[config.mk]
export PLATFORM = ihp-sg13g2
export DESIGN_NAME = icache_data_sram_arbiter
export DESIGN_NICKNAME = d
export VERILOG_FILES = /design/src/rtl/icache_data_sram_arbiter.sv
export SDC_FILE = /design/constraint.sdc
export NUM_CORES = 1
export LEC_CHECK = 0
export ABC_AREA = 1
export BUFFER_PORTS_ARGS = -buffer_cell sg13g2_buf_1
export CAP_MARGIN = 20
export CORE_MARGIN = 20
export CORE_UTILIZATION = 41
export DETAILED_ROUTE_END_ITERATION = 8
export PLACE_DENSITY = 0.77
export SYNTH_ARGS = -nofsm -noshare
export SYNTH_HDL_FRONTEND = slang
export SYNTH_SLANG_ARGS = --single-unit
[constraint.sdc]
create_clock -name clk_i -period 1.06 [get_ports clk_i]
set_input_delay 0.212 -clock clk_i [delete_from_list [all_inputs] [get_ports clk_i]]
set_output_delay 0.212 -clock clk_i [all_outputs]
set_load 0.01 [all_outputs]
[src/rtl/icache_data_sram_arbiter.sv]
// icache_data_sram_arbiter
// Shares the single-port L1.5 icache data SRAM between the lookup read path
// and the refill write path. A one-entry hold buffer lets the read consumer
// stall, and a write-streak limit stops refills from locking out lookups.
module icache_data_sram_arbiter #(
  parameter  int unsigned NumWords   = 256,
  parameter  int unsigned DataWidth  = 128,
  parameter  int unsigned MaxWrBurst = 4,
  localparam int unsigned AddrWidth  = $clog2(NumWords),
  localparam int unsigned BeWidth    = (DataWidth + 7) / 8
) (
  input  logic                 clk_i,
  input  logic                 rst_ni,
  input  logic                 rd_req_i,
  input  logic [AddrWidth-1:0] rd_addr_i,
  output logic                 rd_gnt_o,
  output logic                 rd_rvalid_o,
  output logic [DataWidth-1:0] rd_rdata_o,
  input  logic                 rd_rready_i,
  input  logic                 wr_req_i,
  input  logic [AddrWidth-1:0] wr_addr_i,
  input  logic [DataWidth-1:0] wr_wdata_i,
  input  logic [BeWidth-1:0]   wr_be_i,
  output logic                 wr_gnt_o,
  output logic                 mem_req_o,
  output logic                 mem_we_o,
  output logic [AddrWidth-1:0] mem_addr_o,
  output logic [DataWidth-1:0] mem_wdata_o,
  output logic [BeWidth-1:0]   mem_be_o,
  input  logic [DataWidth-1:0] mem_rdata_i
);

  logic                 r_inflight;
  logic                 r_hold_valid;
  logic [DataWidth-1:0] r_hold_data;
  logic [3:0]           r_streak;

  logic                 w_rd_ok;
  logic                 w_burst_done;
  logic                 w_rd_gnt;
  logic                 w_wr_gnt;

  // Arbitration: a read may go only if its response has somewhere to land;
  // writes win a conflict until they have used up their burst allowance.
  always_comb begin
    w_rd_ok      = rd_req_i & ~r_hold_valid & (~r_inflight | rd_rready_i);
    w_burst_done = (r_streak == 4'(MaxWrBurst));
    w_wr_gnt     = wr_req_i & ~(w_rd_ok & w_burst_done);
    w_rd_gnt     = w_rd_ok & ~w_wr_gnt;
  end

  // SRAM drive: the winning port steers the bus, idle cycles drive zeros.
  always_comb begin
    mem_req_o   = w_rd_gnt | w_wr_gnt;
    mem_we_o    = w_wr_gnt;
    mem_addr_o  = '0;
    mem_wdata_o = '0;
    mem_be_o    = '0;
    if (w_wr_gnt) begin
      mem_addr_o  = wr_addr_i;
      mem_wdata_o = wr_wdata_i;
      mem_be_o    = wr_be_i;
    end else if (w_rd_gnt) begin
      mem_addr_o  = rd_addr_i;
      mem_be_o    = '1;
    end
  end

  // Response path: held data has priority, otherwise pass the SRAM output through.
  always_comb begin
    rd_gnt_o    = w_rd_gnt;
    wr_gnt_o    = w_wr_gnt;
    rd_rvalid_o = r_inflight | r_hold_valid;
    rd_rdata_o  = '0;
    if (r_hold_valid) begin
      rd_rdata_o = r_hold_data;
    end else if (r_inflight) begin
      rd_rdata_o = mem_rdata_i;
    end
  end

  // Track the in-flight read and park its data when the consumer stalls.
  always_ff @(posedge clk_i or negedge rst_ni) begin
    if (!rst_ni) begin
      r_inflight   <= 1'b0;
      r_hold_valid <= 1'b0;
      r_hold_data  <= '0;
    end else begin
      r_inflight <= w_rd_gnt;
      if (r_inflight && !rd_rready_i) begin
        r_hold_valid <= 1'b1;
        r_hold_data  <= mem_rdata_i;
      end else if (r_hold_valid && rd_rready_i) begin
        r_hold_valid <= 1'b0;
      end
    end
  end

  // Count writes that beat an eligible read; any read grant or idle read side resets it.
  always_ff @(posedge clk_i or negedge rst_ni) begin
    if (!rst_ni) begin
      r_streak <= 4'd0;
    end else if (!w_rd_ok || w_rd_gnt) begin
      r_streak <= 4'd0;
    end else if (w_wr_gnt && !w_burst_done) begin
      r_streak <= r_streak + 4'd1;
    end
  end

endmodule

# Word-level counts from Yosys, hierarchy flattened
# Index checks and enable logic that the tools add are counted.
dict set report totals {
  ff_bits 134
  input_bits 293
  out_inout_bits 285
  wordCells 38
}
dict set report classes {
  addsub 1
  eq_ne 1
  n_mux 11
  bitwise 12
  reduce_logical 9
}
# operator count
set ops {}
lappend ops {{$mux 128} 3}
lappend ops {{$mux 16} 2}
lappend ops {{$mux 8} 2}
lappend ops {{$mux 4} 2}
lappend ops {{$and 1x1->1} 5}
lappend ops {{$add 4x1->4 const B} 1}
lappend ops {{$eq 4x3->1 const B} 1}
lappend ops {{$not 1->1} 4}
lappend ops {{$reduce_bool 2->1} 2}
lappend ops {{$logic_and 1x1->1} 3}
lappend ops {{$logic_not 1->1} 3}
lappend ops {{$or 1x1->1} 3}
lappend ops {{$mux 1} 2}
lappend ops {{$logic_or 1x1->1} 1}

# Longest topological paths before layout
# Gate-level depths: netlist (run 1).
dict set report depth {
  ltp_word 10
  ltp_mapped 11
  depth_no_buf 7
}

# Least setup slack after synthesis (run 1)
# Ideal clock, no wire load.
dict set report synth_timing {
  path_kind {reg2out}
  start {reg r_inflight}
  end {out wr_gnt_o}
  arrival_time_ns 0.937
  required_ns 0.848
  setup_slack_ns -0.089
  path_stages_with_launch 12
  path_buffers 5
  path_cell_list {dfrbpq_1 -> inv_2 -> nor2_2 -> buf_2 -> nor2_2 -> nand2_2 -> buf_8 -> nand2_2 -> buf_8 -> buf_8 -> inv_1 -> buf_1}
}
dict set report synth_via {
  elab_chain_len 6
}
# element line
set synth_rtl {}
lappend synth_rtl {{start, declared} 33} ;# logic r_inflight;
lappend synth_rtl {{start signal, assigned} 89} ;# r_inflight <= w_rd_gnt;
lappend synth_rtl {{$not 1->1} 46} ;# w_rd_ok = rd_req_i & ~r_hold_valid & (~r_inflight | rd_rready_i);
lappend synth_rtl {{$or 1x1->1} 46}
lappend synth_rtl {{$and 1x1->1} 46}
lappend synth_rtl {{$and 1x1->1} 48} ;# w_wr_gnt = wr_req_i & ~(w_rd_ok & w_burst_done);
lappend synth_rtl {{$not 1->1} 48}
lappend synth_rtl {{$and 1x1->1} 48}
lappend synth_rtl {{end, declared} 24} ;# output logic wr_gnt_o,
# Every way passes these cells.

# Worst setup path in the final report (run 1)
dict set report layout_timing {
  start {reg r_inflight}
  end {out mem_wdata_o[127]}
}
dict set report layout_via {
  elab_chain_len 7
}
# element line
set layout_rtl {}
lappend layout_rtl {{$not 1->1} 46}
lappend layout_rtl {{$or 1x1->1} 46}
lappend layout_rtl {{$and 1x1->1} 46}
lappend layout_rtl {{$and 1x1->1} 48}
lappend layout_rtl {{$not 1->1} 48}
lappend layout_rtl {{$and 1x1->1} 48}
lappend layout_rtl {{$mux 128} 59} ;# if (w_wr_gnt) begin
lappend layout_rtl {{end, declared} 28} ;# output logic [DataWidth-1:0] mem_wdata_o,
# Every way passes these cells.

==> metrics.txt, run 1 <==
outcome finished, violations left; largest net degree at the start of global routing 17; Max Cap Viol 0; crit path time final 1.58 ns; DRT Pass-1 Iters 5; worst relative slew slack 91.6%; power density over cell area 771 mW/mm2; Yosys top cell area share 44.1%; f_max 0.633 GHz; Final HPWL DP 45.8 mm; WL final 59.4 mm; Site Rows 49; clk root buf buf_8; endpoints failing setup 384; initial antenna violation count 0; tap cells 0; dpl ws -0.202 ns; CP Class register to primary output; Commonest cells post-synth nand2_1, nor2_1, dfrbpq_1, inv_1, a21oi_1; die height 230 um; clk_skew 0.00525 ns; post-route insts no fill 1832; area grow syn2layout 57.3%; required time worst endpoint 0.85 ns; failing checks fanout limit, setup timing; worst-case vdd ir drop 28800 uV; Placed Instances 1764; WP data arrival 1.37 ns; CTS tree built; Hold Fails Final Rpt 0; Least-Margin Pin Slew 0.211 ns; number of global-route vias before repair 9902; GRT Residual Overflow 0; Hold Path Class primary input to register; initial core utilization 42.2%; first-pass GRT wire length 79.0 mm; Synth area leader dfrbpq_1; PortBufs 577; DRC 0; vias 10484; Startpoint Class register; Tcrit/Tclk final 149%; Setup TNS Final -126.41 ns; critical path fanouts, max 8; nets 2121; clock buffer depth 3; warning count from the yosys run 1; #FFs+latches synth 134; top-count cell post-synth nand2_1; share of post-route cells with drive strength above 1 27.8%; Distinct cells, synth 21; RSZ-0062 raised after global routing yes; clock latency reported for the late side of the worst-skew pair 0.37 ns; CTS sink cnt 134; Worst setup EP type primary output; Lkg Pwr 974 nW; total power draw 18.0 mW; Placeable Area 0.0352 mm2; Mapped Nets 1367; Hold Path Depth 3; First DRT Iteration DRCs 955; WL/cell 32.4 um; max-fanout violation count 1; Most used DFF post-synth dfrbpq_1; n_diodes 0; cts bufs inserted 49; register clock-pin slew on the reported worst setup and hold paths 0.03 ns; global-route usage over all layers 13.3%; Die ar. 0.0531 mm2; gpl congestion 0.795; Max Slew Vio Count 0; chip width 230 um; synthesized area 0.0149 mm2; ANT nets after route 0; sequential-to-total area share from yosys stat 44.1%; Mean Syn Cell Area 13.8 um2; R2R depth 9; most area-consuming cells after synthesis dfrbpq_1, nor2b_2, nand2_1, a21oi_1, o21ai_1; post-synthesis cell count 1074; Vias/cell 5.72; number of fill cells 1666; Final Worst Setup Slack -0.520 ns; total I/O pin count 578; CTS H-Tree Depth 5
==> routing by layer <==
metal,wire (um),global-route usage (%),share of wire [%]
Metal5,90,0.0450,0.15
Metal4,5720,2.04,9.6
Metal3,24200,19.6,41
Metal2,29400,33.2,50
==> worst paths after layout <==
kind,to,from,slack [ns]
worst max-delay path,mem_wdata_o[127],r_inflight$_DFF_PN0_,-0.52
max in group asynchronous,r_hold_data[91]$_DFFE_PN0P_,rst_ni,0.56
min in group asynchronous,r_hold_data[26]$_DFFE_PN0P_,rst_ni,0.21
worst min-delay path,r_hold_data[118]$_DFFE_PN0P_,mem_rdata_i[118],0.03
worst max register to register,r_hold_data[98]$_DFFE_PN0P_,r_inflight$_DFF_PN0_,-0.19
worst min register to register,r_hold_data[35]$_DFFE_PN0P_,r_hold_data[35]$_DFFE_PN0P_,0.30
==> cell families (layout without fill, tap and decap cells) <==
kind of cell,after synthesis,count (layout),synth area share [%]
simple gates,463,463,27.3
compound gates,258,258,15.7
xor+xnor,1,1,0.0976
flops,134,134,44.1
buf+inv,218,976,12.7
==> where the power goes <==
group / internal [mW] / switching (mW)
sequential: 7.97 / 0.350
clock: 4.48 / 1.93
combinational: 1.59 / 1.72
total: 14.0 / 4.00
==> through the flow <==
stage               hold WS [ns]  area, um2  util (%)
global placement           0.291      20100      57.0
detailed placement         0.294      20100      57.0
global route            0.000506      23400      66.5
floorplan                  0.257      14900         -
finish                    0.0292      23400      66.5
CTS                     0.000486      22500      64.0
==> placed cells by master (no fill, tap or decap), types with 37 or more instances in the layout <==
master    instances
buf_1           466
buf_2           216
nand2_1         153
inv_1           139
nor2_1          132
dfrbpq_1        130
a21oi_1         129
o21ai_1         128
nor2b_2         117
buf_8            91
buf_16           37
==> sequential cells by signal, indices dropped and copies added, names as in the netlist <==
| signal | flops |
|---|---|
| r_inflight | 1 |
| r_hold_valid | 1 |
| r_streak | 4 |
| r_hold_data | 128 |
==> layout make-up <==
cell class	count	area (um2)	share of cell area, %
sequential	134	6570	28.1
clock inverter	6	32.7	0.140
timing repair buffer	784	8010	34.2
clock buffer	49	1500	6.43
inverter	137	778	3.33
multi-input combinational	722	6510	27.8
==> what timing repair did <==
| item | 4_1_cts | 5_1_grt |
|---|---|---|
| endpoints found under the hold margin | 4 | 1 |
| setup buffers | 5 | 4 |
| hold buffers | 4 | 1 |
| pin swaps | 6 | 12 |
| setup endpoints to repair | 351 | 406 |
| resized for setup | 223 | 112 |
==> critical path, stage by stage (launching register included) <==
cell and delay, ns:
dfrbpq_2 0.19, inv_2 0.03, nor2_2 0.08, nor2_2 0.07
nand2_2 0.05, nand2_2 0.08, buf_8 0.12, buf_16 0.09
buf_8 0.09, nor2b_1 0.09, buf_2 0.11
Note: power is estimated with default switching activity, not from simulation.
==> inputs of run 2 (changes only) <==
- CORE_UTILIZATION: 41 -> 42
- CTS_BUF_LIST: not set -> sg13g2_buf_2
- PLACE_DENSITY: 0.77 -> 0.8
==> run 2 against run 1 <==
  * The run still ends with fanout limit, setup timing unresolved
  * Setup slack got worse by 0.13 ns
  * Sequential cell count unchanged
  * Clock power decreased by 64%
  * Sequential share of layout area decreased by 3.2 points
  * Utilization increased by 9.4 points
  * Sequential power about the same
  * Global-route usage increased by 2.2 points
  * Design area increased by 13%
  * Clock skew increased by 0.017 ns
  * Hold slack improved by 0.080 ns
  * Fmax decreased by 7.8%
  * Critical path type unchanged
  * Largest power group unchanged
  * Highest routed layer unchanged
==> metrics.txt, run 2 (synthesis gave the netlist of run 1 again) <==
crit path time final 1.71 ns (was 1.58 ns); Max Cap Viol 0 (unchanged); Max Slew Vio Count 0 (unchanged); max-fanout violation count 1 (unchanged); clock buffer depth 3 (unchanged); WL/cell 35.8 um (was 32.4 um); gpl congestion 0.768 (was 0.795); number of fill cells 1249 (was 1666); worst relative slew slack 89.6% (was 91.6%); CTS sink cnt 134 (unchanged); die height 228 um (was 230 um); initial antenna violation count 0 (unchanged); RSZ-0062 raised after global routing yes (unchanged); vias 12223 (was 10484); ANT nets after route 0 (unchanged); post-route cell area 0.0264 mm2 (was 0.0234 mm2); sequential power share 56.2% (was 46.1%); GRT Residual Overflow 0 (unchanged); area grow syn2layout 77.4% (was 57.3%); Metal2 GRT Util 40.1% (was 33.2%); Comb power frac 28.3% (was 18.3%); Lkg Pwr 868 nW (was 974 nW); busiest grt layer Metal2 (unchanged); biggest regs r_hold_data (128), r_streak (4) (unchanged); total power draw 14.9 mW (was 18.0 mW); DRC 0 (unchanged); sw power 3.83 mW (was 4.00 mW); Hold Fails Final Rpt 0 (unchanged); first-pass GRT wire length 89.7 mm (was 79.0 mm); Die ar. 0.0521 mm2 (was 0.0531 mm2); Least-Margin Pin Slew 0.260 ns (was 0.211 ns); f_max 0.583 GHz (was 0.633 GHz); clock latency reported for the late side of the worst-skew pair 0.43 ns (was 0.37 ns); tap cells 0 (unchanged); Tcrit/Tclk final 162% (was 149%); largest net degree at the start of global routing 17 (unchanged); number of global-route vias before repair 11162 (was 9902); nets 2272 (was 2121); share of post-route cells with drive strength above 1 34.4% (was 27.8%); global-route usage over all layers 15.5% (was 13.3%); Setup TNS Final -155.14 ns (was -126.41 ns); Vias/cell 6.16 (was 5.72); total I/O pin count 578 (unchanged); Worst setup EP type primary output (unchanged); CP Class register to primary output (unchanged); Metal3 global-route usage 21.0% (was 19.6%); most frequent cells in the layout buf_1, buf_2, inv_1, nand2_1, dfrbpq_1 (was buf_1, buf_2, nand2_1, inv_1, nor2_1); CTS H-Tree Depth 5 (unchanged); PortBufs 577 (unchanged); Placeable Area 0.0348 mm2 (was 0.0352 mm2); commonest non-fill, non-tap cell in the layout buf_1 (unchanged); clk_skew 0.0226 ns (was 0.00525 ns); Clock power frac 15.5% (was 35.6%); Startpoint Class register (unchanged); Final Worst Setup Slack -0.654 ns (was -0.520 ns); n_diodes 0 (unchanged); Site Rows 49 (unchanged); endpoints failing setup 374 (was 384); register clock-pin slew on the reported worst setup and hold paths 0.07 ns (was 0.03 ns); CTS tree built (unchanged); First DRT Iteration DRCs 1299 (was 955); placed cell area 0.0201 mm2 (about the same); DRT Pass-1 Iters 5 (unchanged); Core Util, Final 75.9% (was 66.5%); critical path fanouts, max 7 (was 8); initial core utilization 42.8% (was 42.2%); Final HPWL DP 44.2 mm (was 45.8 mm); chip width 228 um (was 230 um); internal power 11.0 mW (was 14.0 mW); required time worst endpoint 0.85 ns (about the same); WL final 71.0 mm (was 59.4 mm); outcome finished, violations left (unchanged); dpl ws -0.230 ns (was -0.202 ns); failing checks fanout limit, setup timing (unchanged); max FFs per register 128 (unchanged); Sw Share 25.8% (was 22.2%); most flop-heavy register r_hold_data (unchanged); power density over cell area 563 mW/mm2 (was 771 mW/mm2); Hold Path Class primary input to register (unchanged); clk root buf buf_2 (was buf_8); cts bufs inserted 49 (unchanged); Metal4 Use GR 3.44% (was 2.04%); worst-case vdd ir drop 12000 uV (was 28800 uV); WP data arrival 1.50 ns (was 1.37 ns)
[run 2: changes by cell type in the layout (fill, tap and decap cells not counted), sizes merged]
cell and change:
buf +27, dlygate4sd3 +124
[run 2: metrics by stage]
step | hold slack, ns | std cells
2_1_floorplan | 0.257 | 1074
3_3_place_gp | 0.291 | 1755
3_5_place_dp | 0.294 | 1760
4_1_cts | 0.00794 | 1955
5_1_grt | 0.0419 | 1983
6_report | 0.109 | 1983
[run 2: area by class of cell]
class | instances | area, um2 | area share [%]
flip-flops and latches | 134 | 6570 | 24.9
multi-input cells | 722 | 6730 | 25.5
clock inverters | 6 | 32.7 | 0.124
repair buffers | 935 | 11800 | 44.8
clock buffers | 49 | 445 | 1.69
inverters | 137 | 784 | 2.97
[run 2: power by group through the flow]
stage	Combinational, mW	Clock [mW]	Sequential (mW)
6_report	4.21	2.30	8.35
5_1_grt	4.46	2.51	8.40
4_1_cts	3.55	2.22	8.27
3_5_place_dp	2.81	0	8.35
3_3_place_gp	2.72	0	8.32
2_1_floorplan	1.53	0	8.25
[run 2: critical path, cell delays in order (launching register included)]
cell      delay, ns
dfrbpq_2       0.21
inv_4          0.05
nand2_2        0.07
nor2_2         0.09
nand2_2        0.09
nand2_2        0.07
buf_2          0.11
buf_16         0.10
buf_1          0.08
buf_1          0.09
nor2b_2        0.04
buf_2          0.09
[run 2: worst paths after layout]
kind,from,slack (ns),end,depth (start not counted)
min in group asynchronous,rst_ni,0.16,r_hold_data[43]$_DFFE_PN0P_,2
max reg2reg,r_inflight$_DFF_PN0_,-0.22,r_hold_data[76]$_DFFE_PN0P_,11
min,wr_req_i,0.11,r_inflight$_DFF_PN0_,3
max in group asynchronous,rst_ni,0.42,r_hold_data[8]$_DFFE_PN0P_,4
max,r_hold_valid$_DFFE_PN0P_,-0.65,mem_wdata_o[39],11
min reg2reg,r_hold_data[112]$_DFFE_PN0P_,0.31,r_hold_data[112]$_DFFE_PN0P_,2
[run 2: layer usage]
metal / wire [um] / share of wire [%] / up-vias
Metal4: 10000 / 14 / 30
Metal3: 26400 / 37 / 1096
Metal1: - / - / 5282
Metal2: 34400 / 48 / 5815
Metal5: 217 / 0.31 / -
[run 2: repair_timing]
action                                  4_1_cts  5_1_grt
endpoints found under the setup margin      345      404
pin swaps                                    20       19
endpoints found under the hold margin       128        1
hold buffers                                128        1
setup buffers                                12       34
resized for setup                           398      219
==> inputs of run 3 (changes only) <==
--- a/config.mk
+++ b/config.mk
@@ -13,2 +13,3 @@
 export CTS_BUF_LIST = sg13g2_buf_2
+export CTS_CLUSTER_SIZE = 6
 export DETAILED_ROUTE_END_ITERATION = 8
==> constraint.sdc (replaced) <==
create_clock -name clk_i -period 1.06 [get_ports clk_i]
set_input_delay 0.159 -clock clk_i [delete_from_list [all_inputs] [get_ports clk_i]]
set_output_delay 0.159 -clock clk_i [all_outputs]
set_load 0.01 [all_outputs]
==> run 3 against run 2 <==
  * The flow still finishes with violations (fanout limit, setup timing)
  * Fmax grew 5.1%
  * Global-route usage fell by 0.15 points
  * Setup slack improved by 0.083 ns
  * Non-clock buffer count down 11
  * Critical endpoint is now mem_wdata_o[93]
  * Largest power group unchanged
==> metrics.txt, run 3 (synthesis gave the netlist of run 1 again) <==
initial antenna violation count 0 (unchanged); register clock-pin slew on the reported worst setup and hold paths 0.06 ns (was 0.07 ns); max-fanout violation count 1 (unchanged); critical path endpoint mem_wdata_o[93] (was mem_wdata_o[39]); CP Class register to primary output (unchanged); PortBufs 577 (unchanged); hold_ws 0.236 ns (was 0.109 ns); Comb power frac 25.8% (was 28.3%); f_max 0.613 GHz (was 0.583 GHz); sw power 3.54 mW (was 3.83 mW); largest net degree at the start of global routing 17 (unchanged); Placeable Area 0.0348 mm2 (unchanged); biggest regs r_hold_data (128), r_streak (4) (unchanged); Worst R2R End r_hold_data[25]$_DFFE_PN0P_ (was r_hold_data[76]$_DFFE_PN0P_); R2R depth 10 (was 11); WL final 65.4 mm (was 71.0 mm); most frequent cells in the layout buf_1, buf_2, nand2_1, inv_1, nor2_1 (was buf_1, buf_2, inv_1, nand2_1, dfrbpq_1); global-route usage over all layers 15.3% (was 15.5%); outcome finished, violations left (unchanged); ANT nets after route 0 (unchanged); Tcrit/Tclk final 154% (was 162%); GRT Residual Overflow 0 (unchanged); power density over cell area 587 mW/mm2 (was 563 mW/mm2); Max Slew Vio Count 0 (unchanged); clock latency reported for the late side of the worst-skew pair 0.42 ns (was 0.43 ns); Die ar. 0.0521 mm2 (unchanged); Hold Path Class primary input to register (unchanged); worst-case vdd ir drop 8110 uV (was 12000 uV); clk root buf buf_2 (unchanged); endpoints failing setup 413 (was 374); First DRT Iteration DRCs 1288 (was 1299); Final Worst Setup Slack -0.572 ns (was -0.654 ns); CTS sink cnt 134 (unchanged); Site Rows 49 (unchanged); n_diodes 0 (unchanged); initial core utilization 42.8% (unchanged); area grow syn2layout 62.9% (was 77.4%); max FFs per register 128 (unchanged); CTS tree built (unchanged); Clock power frac 15.8% (was 15.5%); clock buffer depth 3 (unchanged); Vias/cell 6.00 (was 6.16); commonest non-fill, non-tap cell in the layout buf_1 (unchanged); Setup TNS Final -144.24 ns (was -155.14 ns); Max Cap Viol 0 (unchanged); DRT Pass-1 Iters 5 (unchanged); clk_skew 0.0193 ns (was 0.0226 ns); nets 2261 (was 2272); R2R setup slack -0.34 ns (was -0.22 ns); first-pass GRT wire length 88.5 mm (was 89.7 mm); DRC 0 (unchanged); die height 228 um (unchanged); WL/cell 33.2 um (was 35.8 um); vias 11838 (was 12223); dpl ws -0.204 ns (was -0.230 ns); tap cells 0 (unchanged); share of post-route cells with drive strength above 1 27.0% (was 34.4%); gpl congestion 0.737 (was 0.768); Sw Share 24.9% (was 25.8%); critical path fanouts, max 8 (was 7); worst relative slew slack 86.3% (was 89.6%); total I/O pin count 578 (unchanged); Final HPWL DP 45.2 mm (was 44.2 mm); number of global-route vias before repair 10914 (was 11162); Worst Setup SP r_inflight$_DFF_PN0_ (was r_hold_valid$_DFFE_PN0P_); chip width 228 um (unchanged); cts bufs inserted 49 (unchanged); internal power 10.7 mW (was 11.0 mW); failing checks fanout limit, setup timing (unchanged); Lkg Pwr 929 nW (was 868 nW); WP data arrival 1.47 ns (was 1.50 ns); Least-Margin Pin Slew 0.344 ns (was 0.260 ns); RSZ-0062 raised after global routing yes (unchanged); Worst setup EP type primary output (unchanged); most flop-heavy register r_hold_data (unchanged); CTS H-Tree Depth 5 (unchanged); crit path time final 1.63 ns (was 1.71 ns); Startpoint Class register (unchanged); Reg-to-Reg Start r_inflight$_DFF_PN0_ (unchanged); Hold Fails Final Rpt 0 (unchanged); sequential power share 58.4% (was 56.2%); required time worst endpoint 0.90 ns (was 0.85 ns)
## run 3: cell count changes in the layout (fill, tap and decap cells not counted), sizes merged
| cell | previous run | this run |
|---|---|---|
| buf | 855 | 843 |
| dlygate4sd3 | 129 | 130 |
## run 3: critical path, stage by stage, from the launching register on
cell	delay, ns
dfrbpq_2	0.23
inv_4	0.04
nor2_2	0.09
nor2_2	0.07
nand2_2	0.04
nand2_2	0.11
buf_8	0.13
buf_8	0.09
buf_16	0.08
nor2b_2	0.05
buf_2	0.10
## run 3: final cells by class
cell class,instances,area [um2]
Clock buffer,49,445
Sequential cell,134,6570
Multi-Input combinational cell,722,6490
Inverter,137,780
Clock inverter,6,32.7
Timing Repair Buffer,924,9900
Fill cell,1441,10500
## run 3: worst min-delay path by stage
stage / startpoint / endpoint / cells after the start
3_5_place_dp: r_hold_data[42]$_DFFE_PN0P_ / r_hold_data[42]$_DFFE_PN0P_ / 2
4_1_cts: rd_req_i / r_streak[3]$_DFF_PN0_ / 7
6_report: wr_req_i / r_inflight$_DFF_PN0_ / 5
2_1_floorplan: rd_rready_i / r_hold_valid$_DFFE_PN0P_ / 1
3_3_place_gp: r_hold_data[31]$_DFFE_PN0P_ / r_hold_data[31]$_DFFE_PN0P_ / 2
5_1_grt: rd_req_i / r_streak[3]$_DFF_PN0_ / 8
## run 3: power groups by stage
stage | registers [mW] | clock network [mW] | logic, mW
floorplan | 8.25 | 0 | 1.52
global placement | 8.34 | 0 | 2.71
detailed placement | 8.37 | 0 | 2.80
CTS | 8.28 | 2.23 | 3.38
global route | 8.36 | 2.46 | 3.93
finish | 8.31 | 2.24 | 3.66
## run 3: per-stage QoR
stage / power, mW / cell area [um2] / utilization (%) / instances
5_1_grt: 14.7 / 24200 / 69.7 / 1972
2_1_floorplan: 9.77 / 14900 / - / 1074
3_3_place_gp: 11.0 / 20100 / 57.9 / 1768
6_report: 14.2 / 24200 / 69.7 / 1972
4_1_cts: 13.9 / 23800 / 68.5 / 1967
3_5_place_dp: 11.2 / 20100 / 57.9 / 1769
## run 3: metal layers
| layer | GRT usage, % | vias to the layer above | wire length, um |
|---|---|---|---|
| Metal1 | - | 5251 | - |
| Metal2 | 39.3 | 5557 | 31000 |
| Metal3 | 21.4 | 1017 | 25900 |
| Metal4 | 3.05 | 13 | 8510 |
| Metal5 | 0 | - | 48 |
## run 3: what timing repair did
action / in CTS / in global routing
setup buffers: 13 / 7
pin swaps: 0 / 7
setup endpoints to repair: 358 / 414
gates resized for setup: 278 / 76
endpoints found under the hold margin: 132 / 0
hold buffers: 130 / 0
